==> config.mk <==
export PLATFORM = asap7
export DESIGN_NAME = fifo_push_arb
export DESIGN_NICKNAME = d
export VERILOG_FILES = /design/src/rtl/fifo_arb_pkg.sv /design/src/rtl/rr_pick.sv /design/src/rtl/fifo_push_arb.sv
export SDC_FILE = /design/constraint.sdc
export NUM_CORES = 1
export LEC_CHECK = 0
export BUFFER_PORTS_ARGS = -buffer_cell BUFx2_ASAP7_75t_R
export CAP_MARGIN = 20
export CORE_UTILIZATION = 34
export CORNER = TC
export CTS_CLUSTER_DIAMETER = 40
export CTS_CLUSTER_SIZE = 8
export DETAILED_ROUTE_END_ITERATION = 10
export GPL_ROUTABILITY_DRIVEN = 0
export HOLD_SLACK_MARGIN = 12.0
export PLACE_DENSITY = 0.7
export SLEW_MARGIN = 25
export SYNTH_ARGS = -nofsm -noshare
export SYNTH_HDL_FRONTEND = slang
export SYNTH_HIERARCHICAL = 1
export SYNTH_MINIMUM_KEEP_SIZE = 0
export SYNTH_SLANG_ARGS = --single-unit
==> constraint.sdc <==
# times in ps, capacitances in fF
create_clock -name clk -period 1155 [get_ports clk]
set_input_delay 0 -clock clk [delete_from_list [all_inputs] [get_ports clk]]
set_output_delay 0 -clock clk [all_outputs]
set_load 1 [all_outputs]
==> src/rtl/fifo_arb_pkg.sv <==
// Shared types and width helpers for the round-robin FIFO push arbiter.
package fifo_arb_pkg;

   typedef enum logic {IDLE, OWN} arb_state_e;

   function automatic int unsigned idx_w(input int unsigned n);
      return (n <= 2) ? 1 : $clog2(n);
   endfunction

   function automatic int unsigned bcnt_w(input int unsigned burst_max);
      return (burst_max <= 1) ? 1 : $clog2(burst_max + 1);
   endfunction

endpackage

==> src/rtl/rr_pick.sv <==
// Combinational round-robin picker: first unmasked request at or after i_start, wrapping.
module rr_pick
   import fifo_arb_pkg::*;
#(
   parameter int unsigned NREQ = 4
) (
   input  logic [NREQ-1:0]              i_req,
   input  logic [idx_w(NREQ)-1:0]       i_start,
   input  logic [NREQ-1:0]              i_mask,
   output logic [idx_w(NREQ)-1:0]       o_idx,
   output logic                         o_valid
);

   localparam int unsigned IDXW = idx_w(NREQ);

   logic [NREQ-1:0] w_cand;

   always_comb begin
      w_cand  = i_req & ~i_mask;
      o_idx   = '0;
      o_valid = 1'b0;
      for (int unsigned k = 0; k < NREQ; k++) begin
         int unsigned p;
         p = (32'(i_start) + k) % NREQ;
         if (!o_valid && w_cand[p]) begin
            o_valid = 1'b1;
            o_idx   = IDXW'(p);
         end
      end
   end

endmodule

==> src/rtl/fifo_push_arb.sv <==
// Round-robin arbiter sharing one FIFO push port among NREQ requesters with bounded bursts.
module fifo_push_arb
   import fifo_arb_pkg::*;
#(
   parameter int unsigned NREQ      = 4,
   parameter int unsigned WIDTH     = 32,
   parameter int unsigned BURST_MAX = 4
) (
   input  logic                    clk,
   input  logic                    reset,
   input  logic [NREQ-1:0]         req,
   input  logic [NREQ*WIDTH-1:0]   data,
   output logic [NREQ-1:0]         ack,
   output logic [NREQ-1:0]         gnt,
   output logic                    fifo_push_req,
   output logic [WIDTH-1:0]        fifo_data_in,
   input  logic                    fifo_push_ack
);

   localparam int unsigned IDXW  = idx_w(NREQ);
   localparam int unsigned BCNTW = bcnt_w(BURST_MAX);
   localparam logic [IDXW-1:0]  LAST_IDX  = IDXW'(NREQ - 1);
   localparam logic [BCNTW-1:0] BURST_END = BCNTW'(BURST_MAX - 1);

   arb_state_e        r_st;
   logic [IDXW-1:0]   r_owner;
   logic [IDXW-1:0]   r_rr_ptr;
   logic [BCNTW-1:0]  r_bcnt;
   logic [NREQ-1:0]   r_gnt;

   logic              w_own;
   logic              w_owner_req;
   logic              w_xfer;
   logic              w_burst_end;
   logic [IDXW-1:0]   w_owner_nxt;
   logic [NREQ-1:0]   w_owner_oh;
   logic [NREQ-1:0]   w_pick_oh;
   logic [IDXW-1:0]   w_pick_start;
   logic [NREQ-1:0]   w_pick_mask;
   logic [IDXW-1:0]   w_pick_idx;
   logic              w_pick_valid;
   logic [IDXW-1:0]   w_sel;

   assign w_own        = (r_st == OWN);
   assign w_owner_req  = req[r_owner];
   assign w_xfer       = w_own & w_owner_req & fifo_push_ack;
   assign w_burst_end  = (r_bcnt == BURST_END);
   assign w_owner_nxt  = (r_owner == LAST_IDX) ? '0 : r_owner + 1'b1;
   assign w_sel        = w_own ? r_owner : '0;

   // While owning, the picker always scans from owner+1, which is the rotated rr_ptr.
   assign w_pick_start = w_own ? w_owner_nxt : r_rr_ptr;
   assign w_pick_mask  = (w_own && ((req & ~w_owner_oh) != '0)) ? w_owner_oh : '0;

   always_comb begin
      w_owner_oh   = '0;
      w_pick_oh    = '0;
      fifo_data_in = '0;
      for (int unsigned i = 0; i < NREQ; i++) begin
         w_owner_oh[i] = (IDXW'(i) == r_owner);
         w_pick_oh[i]  = (IDXW'(i) == w_pick_idx);
         if (IDXW'(i) == w_sel) begin
            fifo_data_in = data[i*WIDTH +: WIDTH];
         end
      end
   end

   rr_pick #(.NREQ(NREQ)) u_pick (
      .i_req   (req),
      .i_start (w_pick_start),
      .i_mask  (w_pick_mask),
      .o_idx   (w_pick_idx),
      .o_valid (w_pick_valid)
   );

   assign gnt           = reset ? '0 : r_gnt;
   assign fifo_push_req = w_own & w_owner_req & ~reset;
   assign ack           = (w_xfer && !reset) ? w_owner_oh : '0;

   always_ff @(posedge clk) begin
      if (reset) begin
         r_st     <= IDLE;
         r_owner  <= '0;
         r_rr_ptr <= '0;
         r_bcnt   <= '0;
         r_gnt    <= '0;
      end else begin
         case (r_st)
            IDLE: begin
               if (|req) begin
                  r_st    <= OWN;
                  r_owner <= w_pick_idx;
                  r_gnt   <= w_pick_oh;
                  r_bcnt  <= '0;
               end
            end
            OWN: begin
               if (w_xfer && !w_burst_end) begin
                  r_bcnt <= r_bcnt + 1'b1;
               end else if (w_xfer || !w_owner_req) begin
                  // Burst end or release: rotate and hand over without a bubble.
                  r_rr_ptr <= w_owner_nxt;
                  r_bcnt   <= '0;
                  if (w_pick_valid) begin
                     r_owner <= w_pick_idx;
                     r_gnt   <= w_pick_oh;
                  end else begin
                     r_st  <= IDLE;
                     r_gnt <= '0;
                  end
               end
            end
            default: r_st <= IDLE;
         endcase
      end
   end

endmodule

==> impl_summary.txt, run 1 <==
----------------------------------------------------
[Run status]
  Result of the run ... complete, no violations

[STA]
  Tcrit/Tclk final ... 40.8%
  Final hold violation count ... 0
  Number of max-slew violations in the final report ... 0
  Post-route minimum period ... 472 ps
  Worst Hold Slack ... 21.3 ps
  Sum of negative setup slack ... 0 ps
  Remaining max-slew budget at the tightest pin ... 32.0%
  Final setup violation count ... 0
  Measured slew at the worst slew-check pin ... 218 ps
  Unrepaired setup endpoints after global routing ... false
  Max Clock Freq ... 2120 MHz
  Worst-case clock skew ... 2.52 ps

[Route]
  Routed Antenna Nets ... 0
  Number of DRC markers after the initial detailed-route iteration ... 174
  Final routed wirelength across all metal layers ... 997 um
  DRC ... 0
  Via-to-Cell Ratio ... 7.23
  Drt wl/cell ... 2.28 um
  Via count ... 3,166
  Pre-Repair DR Iteration Count ... 4

[Synth]
  Post-synthesis cell type count ... 35
  Sequential fraction of the synthesis area ... 14.1%
  Flip-flop and latch count after synthesis ... 12
  Post-Syn Area ... 24.8 sq um
  Proportion of synthesized flip-flops having asynchronous set or reset ... 0%
  Primary flip-flop cell chosen by synthesis mapping ... DFFHQNx1
  Count of warnings emitted by yosys ... 33
  Number of nets in the synthesized netlist ... 347
  Average cell area after synthesis ... 0.117 sq um
  Number of instances in the synthesized netlist ... 212

[CTS]
  CTS root buffer ... BUFx2
  Post-CTS clock slew at the launch and capture registers of the worst setup and hold paths ... 22 ps
  Clock Latency Late Sink ... 41 ps
  Post-cts sizing count ... 0
  H-tree levels ... 1
  Number of setup buffers added after CTS ... 0
  Clock buffers created by TritonCTS ... 3
  Clock Path Buffers ... 2
  # clock sinks ... 12
  Clock tree from TritonCTS ... done

[Flow run]
  Reported max-cap violation count ... 0

[Floorplanning]
  Horizontal die dimension ... 10.5 um
  I/O Pins ... 176
  Area of the die ... 111 sq um
  Floorplan core area ... 71.0 sq um
  Die height ... 10.5 um
  Count of standard-cell rows ... 31
  Initial standard-cell utilization of the core ... 34.9%

[Setup path]
  Critical path required time ... 1187 ps
  Startpoint of the worst register-to-register path ... r_owner[0]
  Crit path arrival time ... 503 ps
  Setup slack of the worst register-to-register path ... 683 ps
  Sort of element at the start of the critical path ... flip-flop
  R2R Path End ... r_gnt[2]
  Critical Path End Type ... flip-flop
  Critical path class ... flip-flop to flip-flop
  Worst Reg2Reg Path Length in Cells ... 10
  Max Fanout on Critical Path ... 33

[Placed design]
  Buffers added on ports ... 175
  Placed cell areas ... 37.7 sq um
  Detailed placer's ending HPWL ... 831 um

[Layout]
  Ant diodes ... 0
  Fill count ... 379
  Nets@finish ... 513
  Final core utilization ... 53.8%
  Growth of design area from synthesis to finish ... 54.1%
  Post-route cell area ... 38.2 sq um
  Layout cell share with drive strength beyond 1 ... 57.2%

[Power and ir drop]
  Highest ir drop seen on vdd ... 508 uV
  Pwr Density ... 2090 mW/mm^2
  Leakage power ... 28.6 nW

[Min path]
  Hold_sp ... reset
  Hold path endpoint ... r_bcnt[1]
  Hold WC Path Type ... primary input to flip-flop
  Number of stages on the worst hold path ... 4

[GRT]
  First-pass GRT wire length ... 1.48 mm
  Global Route Usage Sum ... 10.4%
  Number of global-route vias before repair ... 2,894
  Largest net degree at the start of global routing ... 34
  Overflow left after global routing ... 0

----------------------------------------------------
through the flow:
stage | power [mW] | worst slack [ps] | cells
floorplan | 0.0560 | 736 | 212
global placement | 0.0731 | 690 | 431
detailed placement | 0.0734 | 688 | 431
CTS | 0.0800 | 693 | 438
global route | 0.0832 | 665 | 438
finish | 0.0800 | 683 | 438
worst max-delay path by stage:
| stage | start | end | slack [ps] |
|---|---|---|---|
| floorplan | r_owner[0] | r_gnt[1] | 736 |
| global route | r_st | r_gnt[2] | 665 |
| CTS | r_st | r_gnt[2] | 693 |
| detailed placement | r_st | r_gnt[2] | 688 |
| finish | r_owner[0] | r_gnt[2] | 683 |
| global placement | r_st | r_gnt[2] | 690 |
layout make-up:
cell class              instances  area [sq um]  share of cell area, %
clock buffers                   3         0.219                  0.573
flip-flops and latches         12          3.50                   9.16
multi-input cells             160          18.6                   48.7
inverters                      22          1.04                   2.71
well taps                      62          1.81                   4.73
repair buffers                179          13.0                   34.2
sequential cells by signal, summed over array words and instances, names as in the netlist:
signal	cells
r_owner	2
r_bcnt	3
r_rr_ptr	2
r_st	1
r_gnt	4
cells in the mapped netlist (2+ instances only):
cell type / number / area share (%)
INVx1: 20 / 3.5
BUFx2: 12 / 3.5
OR4x1: 4 / 1.6
AO32x1: 2 / 0.94
AND4x2: 2 / 0.94
AND3x1: 6 / 2.1
NOR2x1: 11 / 3.9
AND5x1: 2 / 0.94
BUFx6f: 4 / 2.4
AO22x1: 32 / 17
AO21x1: 10 / 3.5
OR5x1: 2 / 0.94
OA21x2: 5 / 2.1
AND2x2: 7 / 2.5
NAND3x1: 2 / 1.3
AOI21x1: 2 / 0.94
OR2x2: 4 / 1.4
OA211x2: 7 / 3.3
DFFHQNx1: 12 / 14
OR3x1: 9 / 3.2
NAND2x1: 10 / 3.5
AO221x1: 32 / 19
OAI21x1: 3 / 1.4
cell usage in the layout (no fill, tap or decap), types with 2 or more instances in the layout:
| master | Yosys | routed |
|---|---|---|
| AND2x2 | 7 | 7 |
| OR3x1 | 9 | 9 |
| AOI21x1 | 2 | 2 |
| AO32x1 | 2 | 2 |
| OA21x2 | 5 | 5 |
| NAND2x1 | 10 | 10 |
| OR5x1 | 2 | 2 |
| INVx1 | 20 | 20 |
| AO221x1 | 32 | 32 |
| OA211x2 | 7 | 7 |
| OR2x2 | 4 | 4 |
| AND5x1 | 2 | 2 |
| OAI21x1 | 3 | 3 |
| NAND3x1 | 2 | 2 |
| AND4x2 | 2 | 2 |
| BUFx2 | 12 | 182 |
| NOR2x1 | 11 | 11 |
| OR4x1 | 4 | 4 |
| AO22x1 | 32 | 32 |
| AND3x1 | 6 | 6 |
| DFFHQNx1 | 12 | 12 |
| AO21x1 | 10 | 10 |
what timing repair did:
item                                   4_1_cts  5_1_grt
endpoints found under the hold margin        3        0
hold buffers                                 4        0
setup endpoints to repair                    0        0
cell families after synthesis:
group,after synthesis,synth area share (%)
AO/OA/AOI/OAI,99,51.8
buffers and inverters,40,10.9
flip-flops,12,14.1
AND/OR/NAND/NOR,61,23.2
worst max-delay path: stages (launching register included):
cell and delay (ps):
DFFHQNx1 88, INVx1 46, AND3x1 102, OA21x2 45
INVx1 13, AND2x2 23, AO33x2 39, AO21x2 32
INVx1 10, AND5x1 38, AO21x1 17
per-layer routing:
metal	wire length, um	up-vias	track usage (%)	share of wire (%)
M7	0	-	0	0
M6	0	0	0	0
M5	75	0	4.60	7.5
M4	175	89	4.09	18
M3	420	317	19.2	42
M2	325	1577	23.1	33
M1	-	1183	-	-
power by group:
| group | internal, mW | leakage [nW] | switching, mW | total [mW] |
|---|---|---|---|---|
| clock | 0.00269 | 0.205 | 0.00403 | 0.00672 |
| combinational | 0.0307 | 25.7 | 0.0247 | 0.0555 |
| sequential | 0.0153 | 2.69 | 0.00248 | 0.0178 |
| total | 0.0488 | 28.6 | 0.0312 | 0.0800 |
No activity file was read; power rests on OpenSTA's default activity.
==> inputs of run 2 (changes only) <==
--- a/config.mk
+++ b/config.mk
@@ -14,7 +14,7 @@
 export DETAILED_ROUTE_END_ITERATION = 10
 export GPL_ROUTABILITY_DRIVEN = 0
 export HOLD_SLACK_MARGIN = 12.0
-export PLACE_DENSITY = 0.7
+export PLACE_DENSITY = 0.73
 export SLEW_MARGIN = 25
 export SYNTH_ARGS = -nofsm -noshare
 export SYNTH_HDL_FRONTEND = slang
==> constraint.sdc (replaced) <==
# times in ps, capacitances in fF
create_clock -name clk -period 420 [get_ports clk]
set_input_delay 0 -clock clk [delete_from_list [all_inputs] [get_ports clk]]
set_output_delay 0 -clock clk [all_outputs]
set_load 1 [all_outputs]
==> impl_summary.txt, run 2 (same netlist as run 1, synthesis figures left out) <==
----------------------------------------------------
[Placed design]
  Buffers added on ports ... 175 (unchanged)
  Cell Count Post-Placement ... 441 (was 431)
  Detailed placer's ending HPWL ... 804 um (was 831 um)
  Placed cell areas ... 38.6 sq um (was 37.7 sq um)

[Route]
  Pre-Repair DR Iteration Count ... 4 (unchanged)
  DRC ... 0 (unchanged)
  Via-to-Cell Ratio ... 7.09 (was 7.23)
  Drt wl/cell ... 2.16 um (was 2.28 um)
  Final routed wirelength across all metal layers ... 968 um (was 997 um)
  Wire length on M2 ... 318 um (was 325 um)
  M3 WL post-DR ... 399 um (was 420 um)
  Via count ... 3,184 (was 3,166)
  Routed Antenna Nets ... 0 (unchanged)
  Number of DRC markers after the initial detailed-route iteration ... 184 (was 174)
  Amount of wire on M4 after detailed routing ... 176 um (was 175 um)

[CTS]
  Clock tree from TritonCTS ... done (unchanged)
  Clock Path Buffers ... 2 (unchanged)
  Post-CTS clock slew at the launch and capture registers of the worst setup and hold paths ... 25 ps (was 22 ps)
  CTS root buffer ... BUFx2 (unchanged)
  Clock Latency Late Sink ... 42 ps (was 41 ps)
  Clock buffers created by TritonCTS ... 3 (unchanged)
  H-tree levels ... 1 (unchanged)
  Number of setup buffers added after CTS ... 0 (unchanged)
  # clock sinks ... 12 (unchanged)

[STA]
  Max Clock Freq ... 2490 MHz (was 2120 MHz)
  Unrepaired setup endpoints after global routing ... false (unchanged)
  Worst Hold Slack ... 21.4 ps (was 21.3 ps)
  Number of max-slew violations in the final report ... 0 (unchanged)
  Worst-case clock skew ... 3.07 ps (was 2.52 ps)
  Sum of negative setup slack ... 0 ps (unchanged)
  Post-route minimum period ... 401 ps (was 472 ps)
  Remaining max-slew budget at the tightest pin ... 44.6% (was 32.0%)
  Measured slew at the worst slew-check pin ... 177 ps (was 218 ps)
  Tcrit/Tclk final ... 95.5% (was 40.8%)
  Final setup violation count ... 0 (unchanged)
  Final hold violation count ... 0 (unchanged)

[Power and ir drop]
  Highest ir drop seen on vdd ... 1250 uV (was 508 uV)
  Leakage power ... 30.2 nW (was 28.6 nW)
  Pwr Density ... 5910 mW/mm^2 (was 2090 mW/mm^2)

[Run status]
  Result of the run ... complete, no violations (unchanged)

[GRT]
  Overflow left after global routing ... 0 (unchanged)
  First-pass GRT wire length ... 1.45 mm (was 1.48 mm)
  Largest net degree at the start of global routing ... 33 (was 34)
  Number of global-route vias before repair ... 2,881 (was 2,894)
  Global Route Usage Sum ... 9.99% (was 10.4%)

[Min path]
  Hold WC Path Type ... primary input to flip-flop (unchanged)
  Number of stages on the worst hold path ... 4 (unchanged)

[Setup path]
  Largest stage delay, worst path ... 80 ps (was 102 ps)
  Sequence of cells on the critical path ... OR2x4 > OR4x1 > OA21x2 > AND4x2 > INVx1 > AO32x1 > NAND3x1 > OA211x2 > OR3x1 > INVx1 > AND4x1 > AO21x1 (was INVx1 > AND3x1 > OA21x2 > INVx1 > AND2x2 > AO33x2 > AO21x2 > INVx1 > AND5x1 > AO21x1)
  Most frequent cell on the critical path ... INVx1 (unchanged)
  Worst path slowest cell ... DFFHQNx1 (was AND3x1)
  Worst Reg2Reg Path Length in Cells ... 12 (was 10)
  Critical path required time ... 453 ps (was 1187 ps)
  Critical path class ... flip-flop to flip-flop (unchanged)
  Crit path arrival time ... 434 ps (was 503 ps)
  Max Fanout on Critical Path ... 6 (was 33)
  Critical Path End Type ... flip-flop (unchanged)
  Sort of element at the start of the critical path ... flip-flop (unchanged)

[Layout]
  Ant diodes ... 0 (unchanged)
  Commonest cells after routing, fill and taps aside ... 182 x BUFx2, 32 x AO22x1, 32 x AO221x1 (unchanged)
  Nets@finish ... 523 (was 513)
  Post-route non-filler standard cell count ... 449 (was 438)
  Flip-flop count of the largest register, all copies and words added ... 4 (unchanged)
  Most flops, register ... r_gnt (unchanged)
  Final core utilization ... 55.2% (was 53.8%)
  Layout cell share with drive strength beyond 1 ... 58.4% (was 57.2%)
  Most common cell after layout, fill and taps aside ... BUFx2 (unchanged)
  Post-route cell area ... 39.2 sq um (was 38.2 sq um)
  Growth of design area from synthesis to finish ... 58.1% (was 54.1%)
  Top Registers ... r_gnt x4, r_bcnt x3 (unchanged)

[Flow run]
  Reported max-cap violation count ... 0 (unchanged)

[Floorplanning]
  Area of the die ... 111 sq um (unchanged)
  Die height ... 10.5 um (unchanged)
  Initial standard-cell utilization of the core ... 34.9% (unchanged)
  Horizontal die dimension ... 10.5 um (unchanged)
  Count of standard-cell rows ... 31 (unchanged)
  I/O Pins ... 176 (unchanged)
  Floorplan core area ... 71.0 sq um (unchanged)

----------------------------------------------------
## run 2: changes by cell type in the layout (fill, tap and decap cells not counted), sizes merged
cell | previous run | this run
BUF | 182 | 193
## run 2: layer usage
layer  track usage, %  share of wire (%)  vias up
M1                  -                  -     1204
M2               22.5                 33     1545
M3               18.2                 41      354
M4               4.20                 18       81
M5               3.99                7.6        0
M6                  0                  0        0
M7                  0                  0        -
## run 2: worst max-delay path, delay by kind of cell, from the launching register on
family                 cells  cell delay, ps
AND/OR/NAND/NOR            6             181
AO/OA/AOI/OAI              4             107
flip-flops                 1              80
buffers and inverters      2              22
## run 2: worst paths after layout
check / from / end / slack, ps
max: r_owner[1] / r_gnt[1] / 19
min: reset / r_bcnt[1] / 21
max reg2reg: r_owner[1] / r_gnt[1] / 19
min reg2reg: r_bcnt[2] / r_bcnt[2] / 54
## run 2: metrics by stage
stage / total power, mW / setup slack (ps)
2_1_floorplan: 0.154 / 0.877
3_3_place_gp: 0.207 / 22.3
3_5_place_dp: 0.208 / 17.6
4_1_cts: 0.232 / 20.3
5_1_grt: 0.240 / 6.97
6_report: 0.231 / 19.0
## run 2: power breakdown
group | internal, mW | leakage [nW] | total [mW] | switching (mW)
registers | 0.0421 | 2.69 | 0.0463 | 0.00428
clock network | 0.0117 | 0.341 | 0.0238 | 0.0122
logic | 0.0903 | 27.2 | 0.161 | 0.0709
total | 0.144 | 30.2 | 0.231 | 0.0874
## run 2: final cells by class
class                      instances  area, sq um
fill                             382         31.8
multi-input combinational        160         18.6
timing repair buffer             189         13.9
sequential                        12         3.50
tap                               62         1.81
inverter                          22         1.04
clock buffer                       4        0.335
## run 2: repair_timing
action,in CTS,in global routing
endpoints found under the hold margin,5,0
endpoints found under the setup margin,0,0
hold buffers,4,0
resized for setup,0,0
